===== config.mk =====
export PLATFORM = ihp-sg13g2
export DESIGN_NAME = stage_sequencer_flat
export DESIGN_NICKNAME = d
export VERILOG_FILES = /design/src/rtl/stage_sequencer_pkg.sv /design/src/rtl/stage_sequencer_if.sv /design/src/rtl/stage_sequencer_lfsr8.sv /design/src/rtl/stage_sequencer.sv /design/src/flat_wrapper.sv
export SDC_FILE = /design/constraint.sdc
export NUM_CORES = 1
export LEC_CHECK = 0
export CAP_MARGIN = 20
export CORE_MARGIN = 17
export CORE_UTILIZATION = 40
export DETAILED_ROUTE_END_ITERATION = 12
export DONT_BUFFER_PORTS = 1
export HOLD_SLACK_MARGIN = 0.02
export SYNTH_ARGS = -nofsm -noshare
export SYNTH_HDL_FRONTEND = slang
export SYNTH_SLANG_ARGS = --single-unit

===== constraint.sdc =====
create_clock -name clk -period 1.8 [get_ports clk]
set_clock_uncertainty 0.15 [all_clocks]
set_input_delay 0.27 -clock clk [delete_from_list [all_inputs] [get_ports clk]]
set_output_delay 0.27 -clock clk [all_outputs]
set_load 0.05 [all_outputs]

===== src/rtl/stage_sequencer_pkg.sv =====
// Shared types and helpers for the stage sequencer: FSM state encoding,
// LFSR feedback taps and the thermometer-to-length conversion.
package stage_pkg;

  typedef enum logic [2:0] {
    ST_IDLE,
    ST_LOAD,
    ST_SHOW_ON,
    ST_SHOW_OFF,
    ST_WAIT_IN,
    ST_CLEAR,
    ST_ALLCLEAR,
    ST_FAIL
  } state_t;

  // Fibonacci taps 8,6,5,4 expressed as bit positions 7,5,4,3
  localparam logic [7:0] LFSR_TAPS = 8'b1011_1000;

  function automatic int unsigned therm_len(input logic [31:0] mask);
    int unsigned n;
    n = 0;
    for (int i = 0; i < 32; i++) begin
      n = n + 32'(mask[i]);
    end
    return n;
  endfunction

endpackage


===== src/rtl/stage_sequencer_if.sv =====
// Game-control bus between the input conditioning, the sequencer and the display.
interface stage_sequencer_if #(
  parameter int NUM_STAGES = 5,
  parameter int BTN_W      = 2
) ();
  logic                  tick;
  logic                  start;
  logic                  btn_valid;
  logic [BTN_W-1:0]      btn_code;
  logic [NUM_STAGES-1:0] stage;
  logic                  show_valid;
  logic [BTN_W-1:0]      show_code;
  logic                  input_en;
  logic                  clear;
  logic                  allclear;
  logic                  fail;
  logic                  busy;

  modport master (
    output tick, start, btn_valid, btn_code,
    input  stage, show_valid, show_code, input_en, clear, allclear, fail, busy
  );

  modport slave (
    input  tick, start, btn_valid, btn_code,
    output stage, show_valid, show_code, input_en, clear, allclear, fail, busy
  );
endinterface


===== src/rtl/stage_sequencer_lfsr8.sv =====
// Free-running 8-bit Fibonacci LFSR used as the sequence source.
module lfsr8
  import stage_pkg::*;
(
  input  logic       clk,
  input  logic       reset,
  input  logic [7:0] seed,
  output logic [7:0] q
);

  always_ff @(posedge clk or posedge reset) begin
    if (reset) begin
      q <= seed;
    end else begin
      q <= {q[6:0], ^(q & LFSR_TAPS)};
    end
  end

endmodule


===== src/rtl/stage_sequencer.sv =====
// Memory-game controller: loads a random sequence, shows a growing prefix of it
// each stage, checks the player's presses and reports clear/allclear/fail.
module stage_sequencer
  import stage_pkg::*;
#(
  parameter int         NUM_STAGES    = 5,
  parameter int         BTN_W         = 2,
  parameter int         SHOW_TICKS    = 4,
  parameter int         TIMEOUT_TICKS = 32,
  parameter logic [7:0] LFSR_SEED     = 8'hA5
) (
  input logic              clk,
  input logic              reset,
  stage_sequencer_if.slave bus
);

  localparam int CNT_W = $clog2(NUM_STAGES + 1);
  localparam int SHW_W = $clog2(SHOW_TICKS + 1);
  localparam int TMO_W = $clog2(TIMEOUT_TICKS + 1);

  localparam logic [CNT_W-1:0] LAST_IDX  = CNT_W'(NUM_STAGES - 1);
  localparam logic [CNT_W-1:0] FULL_LEN  = CNT_W'(NUM_STAGES);
  localparam logic [SHW_W-1:0] SHOW_LAST = SHW_W'(SHOW_TICKS - 1);
  localparam logic [TMO_W-1:0] TMO_LAST  = TMO_W'(TIMEOUT_TICKS - 1);

  state_t                state_reg;
  logic [NUM_STAGES-1:0] stage_reg;
  logic                  show_valid_reg;
  logic [BTN_W-1:0]      show_code_reg;
  logic                  input_en_reg;
  logic                  clear_reg;
  logic                  allclear_reg;
  logic                  fail_reg;
  logic                  busy_reg;
  logic [CNT_W-1:0]      idx_reg;
  logic [CNT_W-1:0]      ptr_reg;
  logic [SHW_W-1:0]      show_cnt_reg;
  logic [TMO_W-1:0]      tmo_reg;

  logic [7:0]            lfsr_q;
  logic                  lfsr_unused;
  logic [BTN_W-1:0]      seq_words [NUM_STAGES];
  logic [CNT_W-1:0]      len;
  logic [CNT_W-1:0]      last_ptr;

  lfsr8 u_lfsr (
    .clk   (clk),
    .reset (reset),
    .seed  (LFSR_SEED),
    .q     (lfsr_q)
  );

  assign lfsr_unused = ^lfsr_q[7:BTN_W];

  // One register per sequence step; entry gi is captured on LOAD cycle gi
  generate
    for (genvar gi = 0; gi < NUM_STAGES; gi++) begin : g_seq
      logic [BTN_W-1:0] entry_reg;
      always_ff @(posedge clk or posedge reset) begin
        if (reset) begin
          entry_reg <= '0;
        end else if (state_reg == ST_LOAD && idx_reg == CNT_W'(gi)) begin
          entry_reg <= lfsr_q[BTN_W-1:0];
        end
      end
      assign seq_words[gi] = entry_reg;
    end
  endgenerate

  assign len      = CNT_W'(therm_len(32'(stage_reg)));
  assign last_ptr = len - 1'b1;

  always_ff @(posedge clk or posedge reset) begin
    if (reset) begin
      state_reg      <= ST_IDLE;
      stage_reg      <= '0;
      show_valid_reg <= 1'b0;
      show_code_reg  <= '0;
      input_en_reg   <= 1'b0;
      clear_reg      <= 1'b0;
      allclear_reg   <= 1'b0;
      fail_reg       <= 1'b0;
      busy_reg       <= 1'b0;
      idx_reg        <= '0;
      ptr_reg        <= '0;
      show_cnt_reg   <= '0;
      tmo_reg        <= '0;
    end else begin
      clear_reg <= 1'b0;
      case (state_reg)
        ST_IDLE, ST_FAIL, ST_ALLCLEAR: begin
          if (bus.start) begin
            state_reg    <= ST_LOAD;
            stage_reg    <= NUM_STAGES'(1);
            fail_reg     <= 1'b0;
            allclear_reg <= 1'b0;
            busy_reg     <= 1'b1;
            idx_reg      <= '0;
          end
        end
        ST_LOAD: begin
          if (idx_reg == LAST_IDX) begin
            state_reg      <= ST_SHOW_ON;
            ptr_reg        <= '0;
            show_cnt_reg   <= '0;
            show_valid_reg <= 1'b1;
            // a one-entry sequence is still being written this cycle
            show_code_reg  <= (LAST_IDX == '0) ? lfsr_q[BTN_W-1:0] : seq_words[0];
          end else begin
            idx_reg <= idx_reg + 1'b1;
          end
        end
        ST_SHOW_ON: begin
          if (bus.tick) begin
            if (show_cnt_reg == SHOW_LAST) begin
              state_reg      <= ST_SHOW_OFF;
              show_valid_reg <= 1'b0;
              show_cnt_reg   <= '0;
            end else begin
              show_cnt_reg <= show_cnt_reg + 1'b1;
            end
          end
        end
        ST_SHOW_OFF: begin
          if (bus.tick) begin
            if (ptr_reg == last_ptr) begin
              state_reg    <= ST_WAIT_IN;
              ptr_reg      <= '0;
              tmo_reg      <= '0;
              input_en_reg <= 1'b1;
            end else begin
              state_reg      <= ST_SHOW_ON;
              ptr_reg        <= ptr_reg + 1'b1;
              show_valid_reg <= 1'b1;
              show_code_reg  <= seq_words[ptr_reg + 1'b1];
            end
          end
        end
        ST_WAIT_IN: begin
          // a press always takes priority over a coincident tick
          if (bus.btn_valid) begin
            if (bus.btn_code == seq_words[ptr_reg]) begin
              tmo_reg <= '0;
              if (ptr_reg == last_ptr) begin
                state_reg    <= ST_CLEAR;
                input_en_reg <= 1'b0;
                clear_reg    <= (len != FULL_LEN);
              end else begin
                ptr_reg <= ptr_reg + 1'b1;
              end
            end else begin
              state_reg    <= ST_FAIL;
              fail_reg     <= 1'b1;
              input_en_reg <= 1'b0;
              busy_reg     <= 1'b0;
            end
          end else if (bus.tick) begin
            if (tmo_reg == TMO_LAST) begin
              state_reg    <= ST_FAIL;
              fail_reg     <= 1'b1;
              input_en_reg <= 1'b0;
              busy_reg     <= 1'b0;
            end else begin
              tmo_reg <= tmo_reg + 1'b1;
            end
          end
        end
        ST_CLEAR: begin
          if (len == FULL_LEN) begin
            state_reg    <= ST_ALLCLEAR;
            allclear_reg <= 1'b1;
            busy_reg     <= 1'b0;
          end else begin
            state_reg      <= ST_SHOW_ON;
            stage_reg      <= NUM_STAGES'({stage_reg, 1'b1});
            ptr_reg        <= '0;
            show_cnt_reg   <= '0;
            show_valid_reg <= 1'b1;
            show_code_reg  <= seq_words[0];
          end
        end
        default: begin
          state_reg <= ST_IDLE;
        end
      endcase
    end
  end

  assign bus.stage      = stage_reg;
  assign bus.show_valid = show_valid_reg;
  assign bus.show_code  = show_code_reg;
  assign bus.input_en   = input_en_reg;
  assign bus.clear      = clear_reg;
  assign bus.allclear   = allclear_reg;
  assign bus.fail       = fail_reg;
  assign bus.busy       = busy_reg;

endmodule


===== src/flat_wrapper.sv =====
// flat-port wrapper written by rule: the top's interface ports become plain ports
module stage_sequencer_flat import stage_pkg::*;
#(
  parameter int         NUM_STAGES    = 5,
  parameter int         BTN_W         = 2,
  parameter int         SHOW_TICKS    = 4,
  parameter int         TIMEOUT_TICKS = 32,
  parameter logic [7:0] LFSR_SEED     = 8'hA5
)
  (clk, reset, bus_tick, bus_start, bus_btn_valid, bus_btn_code, bus_stage, bus_show_valid, bus_show_code, bus_input_en, bus_clear, bus_allclear, bus_fail, bus_busy);
  stage_sequencer_if #(.NUM_STAGES(NUM_STAGES), .BTN_W(BTN_W)) bus_i ();
  input logic clk;
  input logic reset;
  input wire logic [$bits(bus_i.tick)-1:0] bus_tick;
  input wire logic [$bits(bus_i.start)-1:0] bus_start;
  input wire logic [$bits(bus_i.btn_valid)-1:0] bus_btn_valid;
  input wire logic [$bits(bus_i.btn_code)-1:0] bus_btn_code;
  output wire logic [$bits(bus_i.stage)-1:0] bus_stage;
  output wire logic [$bits(bus_i.show_valid)-1:0] bus_show_valid;
  output wire logic [$bits(bus_i.show_code)-1:0] bus_show_code;
  output wire logic [$bits(bus_i.input_en)-1:0] bus_input_en;
  output wire logic [$bits(bus_i.clear)-1:0] bus_clear;
  output wire logic [$bits(bus_i.allclear)-1:0] bus_allclear;
  output wire logic [$bits(bus_i.fail)-1:0] bus_fail;
  output wire logic [$bits(bus_i.busy)-1:0] bus_busy;
  assign bus_i.tick = bus_tick;
  assign bus_i.start = bus_start;
  assign bus_i.btn_valid = bus_btn_valid;
  assign bus_i.btn_code = bus_btn_code;
  assign bus_stage = bus_i.stage;
  assign bus_show_valid = bus_i.show_valid;
  assign bus_show_code = bus_i.show_code;
  assign bus_input_en = bus_i.input_en;
  assign bus_clear = bus_i.clear;
  assign bus_allclear = bus_i.allclear;
  assign bus_fail = bus_i.fail;
  assign bus_busy = bus_i.busy;
  stage_sequencer #(.NUM_STAGES(NUM_STAGES), .BTN_W(BTN_W), .SHOW_TICKS(SHOW_TICKS), .TIMEOUT_TICKS(TIMEOUT_TICKS), .LFSR_SEED(LFSR_SEED)) u_core (.clk(clk), .reset(reset), .bus(bus_i));
endmodule

==> out/qor.yml, run 1 <==
fin_crit_sh_pct: 93.1
maxCapViolCount: 0
yosys_warnings: 1
netlist_area_mm2: 0.00529
grt_pass1_wl_um: 15500
cts_sinks: 49
clock_latency_ns: 0.24
dr_total_vias: 2582
ys.flop_type: "dfrbpq_1"
root_buffer: "buf_4"
cts_buffers: 9
synthesis.nets: 357
drt_iter0_drc: 117
hold_path.class: "reg2reg"
fp.dieH_um: 149
synth_comb_area_leader: "simple AND/OR/NAND/NOR gates"
peakVddDrop_v: 0.00907
grt_max_degree: 9
max_freq_mhz: 597
crit_path_start_kind: "flip-flop"
dp_hpwl_um: 7360
final_layout_size_suffix_gt1_share_pct: 5.61
die_w_um: 149
gr-usage-all-layers_pct: 6.18
setup_viol: 0
critPathKind: "reg2reg"
synth_compound_area_share_pct: 18.4
final_max_slew_viol_count: 0
start_util_pct: 42.1
synth_cell_types: 33
drc: 0
fin_area_mm2: 0.00557
status: "completed"
hold_violations: 0
muxShareOfSynthArea_pct: 3.80
ys_ff_latch: 49
fin_setup_tns_ns: 0
synth-xor-area-share_pct: 3.29
antenna_found_initial: 0
mostFrequentLayoutCells: "dfrbpq_1, o21ai_1, inv_1"
cp-end-kind: "flip-flop"
slew_headroom_pct: 84.4
grt_pass1_vias: 2487
largest_reg_flops: 10
dieArea_mm2: 0.0222
drv_fanout: 0
via_per_inst: 6.59
portBuffers: 0
n_tap_cell: 0
ys_seq_area_share_pct: 45.3
final_nets: 394
area_growth_pct: 5.21
synthSimpleGateAreaFrac_pct: 22.1
wl_um: 9590
gp_congestion: 0.466
diodes: 0
hold_ws_ns: 0.0725
core-area_mm2: 0.0126
ant_nets: 0
min_period_ns: 1.68
cts_buffer_depth: 2
routedWlPerCell_um: 24.5
synthCells: 350
cp_data_required_time_ns: 1.77
final_common_cell: "dfrbpq_1"
place_area_mm2: 0.00533
leakagePower_nw: 459
core.rowCount: 29
path_clk_slew_ns: 0.05
grt_remaining_overflow: 0
drt_pass1_iterations: 4
syn_area_per_cell_um2: 15.1
cts-htree-levels: 3
crit_fanout: 6
io-pin-count: 20
rsz0062_at_grt: "no"
tritoncts: "done"
tightest_slew_ns: 0.391
power.total_mw: 4.37
critPathArrivalTime_ns: 1.65
power.density_mw_per_mm2: 784
-- path summary, 6_finish.rpt --
kind                                            startpoint                                  end  slack, ns  cells past startpoint
hold / removal                u_core.u_lfsr.q[3]$_DFF_PP0_         u_core.u_lfsr.q[4]$_DFF_PP0_       0.07                      0
max in group asynchronous                            reset   u_core.show_cnt_reg[2]$_DFFE_PP0P_       0.91                      3
hold reg to reg               u_core.u_lfsr.q[3]$_DFF_PP0_         u_core.u_lfsr.q[4]$_DFF_PP0_       0.07                      0
setup reg to reg           u_core.bus.stage[3]$_DFFE_PP0P_  u_core.bus.show_code[1]$_DFFE_PP0P_       0.12                      9
min in group asynchronous                            reset         u_core.u_lfsr.q[5]$_DFF_PP1_       0.12                      1
setup / recovery           u_core.bus.stage[3]$_DFFE_PP0P_  u_core.bus.show_code[1]$_DFFE_PP0P_       0.12                      9
-- kinds of logic (layout without fill, tap and decap cells) --
group           after synthesis  after routing
compound gates               99             99
xor+xnor                     12             12
buf+inv                      44             86
flops                        49             49
mux                          10             10
simple gates                136            136
-- metrics by stage --
step                util, %  cells  setup slack (ns)
floorplan                 -    350             0.151
global placement       42.4    370             0.144
detailed placement     42.4    370            0.0776
CTS                    43.9    387            0.0628
global route           44.3    392           0.00241
finish                 44.3    392             0.124
-- metal layers --
layer	vias up	wire length, um	track usage (%)
Metal1	1325	-	-
Metal2	1180	4790	15.4
Metal3	77	4370	9.81
Metal4	0	429	0.165
Metal5	-	0	0
-- Yosys cell counts (7+ instances only) --
cell type,count,area (um^2)
a22oi_1,13,141
nand2b_1,13,118
nor2b_1,9,81.6
dfrbpq_1,49,2400
mux2_1,9,163
a21o_1,7,88.9
xnor2_1,10,145
nand3_1,15,136
nor2_1,27,196
nand2_1,32,232
o21ai_1,46,417
and2_1,12,109
inv_1,31,169
a21oi_1,28,254
nor3_1,10,90.7
-- final cells by class --
| class | instances | area (um^2) |
|---|---|---|
| Sequential cell | 49 | 2400 |
| Fill cell | 776 | 7010 |
| Multi-Input combinational cell | 257 | 2520 |
| Clock buffer | 9 | 131 |
| Timing Repair Buffer | 39 | 307 |
| Clock inverter | 7 | 38.1 |
| Inverter | 31 | 169 |
-- critical path, stage by stage, from the launching register on --
cell,delay (ns)
dfrbpq_1,0.22
buf_1,0.14
o21ai_1,0.17
nand2_1,0.10
a221oi_1,0.16
o21ai_1,0.11
buf_4,0.10
a21o_1,0.12
a21oi_2,0.11
mux2_1,0.18
-- repair_timing --
action | in CTS | in global routing
setup buffers | 0 | 5
endpoints found under the hold margin | 2 | 0
resized for setup | 0 | 4
endpoints found under the setup margin | 0 | 17
hold buffers | 1 | 0
-- where the power goes --
part | internal, mW | switching [mW]
Clock | 0.196 | 0.250
Sequential | 1.90 | 0.317
Combinational | 0.708 | 0.997
No activity file was read; power rests on OpenSTA's default activity.
==> run 2, diff against run 1 <==
- CORE_MARGIN: 17 -> not set
- CORE_UTILIZATION: 40 -> not set
- SYNTH_HIERARCHICAL: not set -> 1
==> out/qor.yml, run 2 <==
synth_stat.cells: 312
firstError: "ERROR: Found 8 problems in 'check -assert'."
yosysMostFrequentCell: "dfrbpq_1"
yosys.area.top_type: "dfrbpq_1"
ys_ff_latch: 41
synthTopCellsByCount: "dfrbpq_1, o21ai_1, a21oi_1"
yosys_warnings: 0
status: "stopped before the end"
synth_area_leaders: "dfrbpq_1, o21ai_1, mux2_1"
synth_cell_types: 35
last-stage-reached: "1_2_yosys"
synth_chip_area_mm2: 0.00472
ys_seq_area_share_pct: 42.5
ys.flop_type: "dfrbpq_1"
synth_top_cell_area_share_pct: 42.5
-- run 2: kinds of logic after synthesis --
logic type / count (synthesis) / synth area share [%]
other: 2 / 0.307
AND/OR/NAND/NOR: 115 / 22.2
XOR/XNOR: 12 / 3.69
multiplexers: 17 / 6.53
buffers and inverters: 38 / 6.22
AO/OA/AOI/OAI: 87 / 18.6
flip-flops: 41 / 42.5
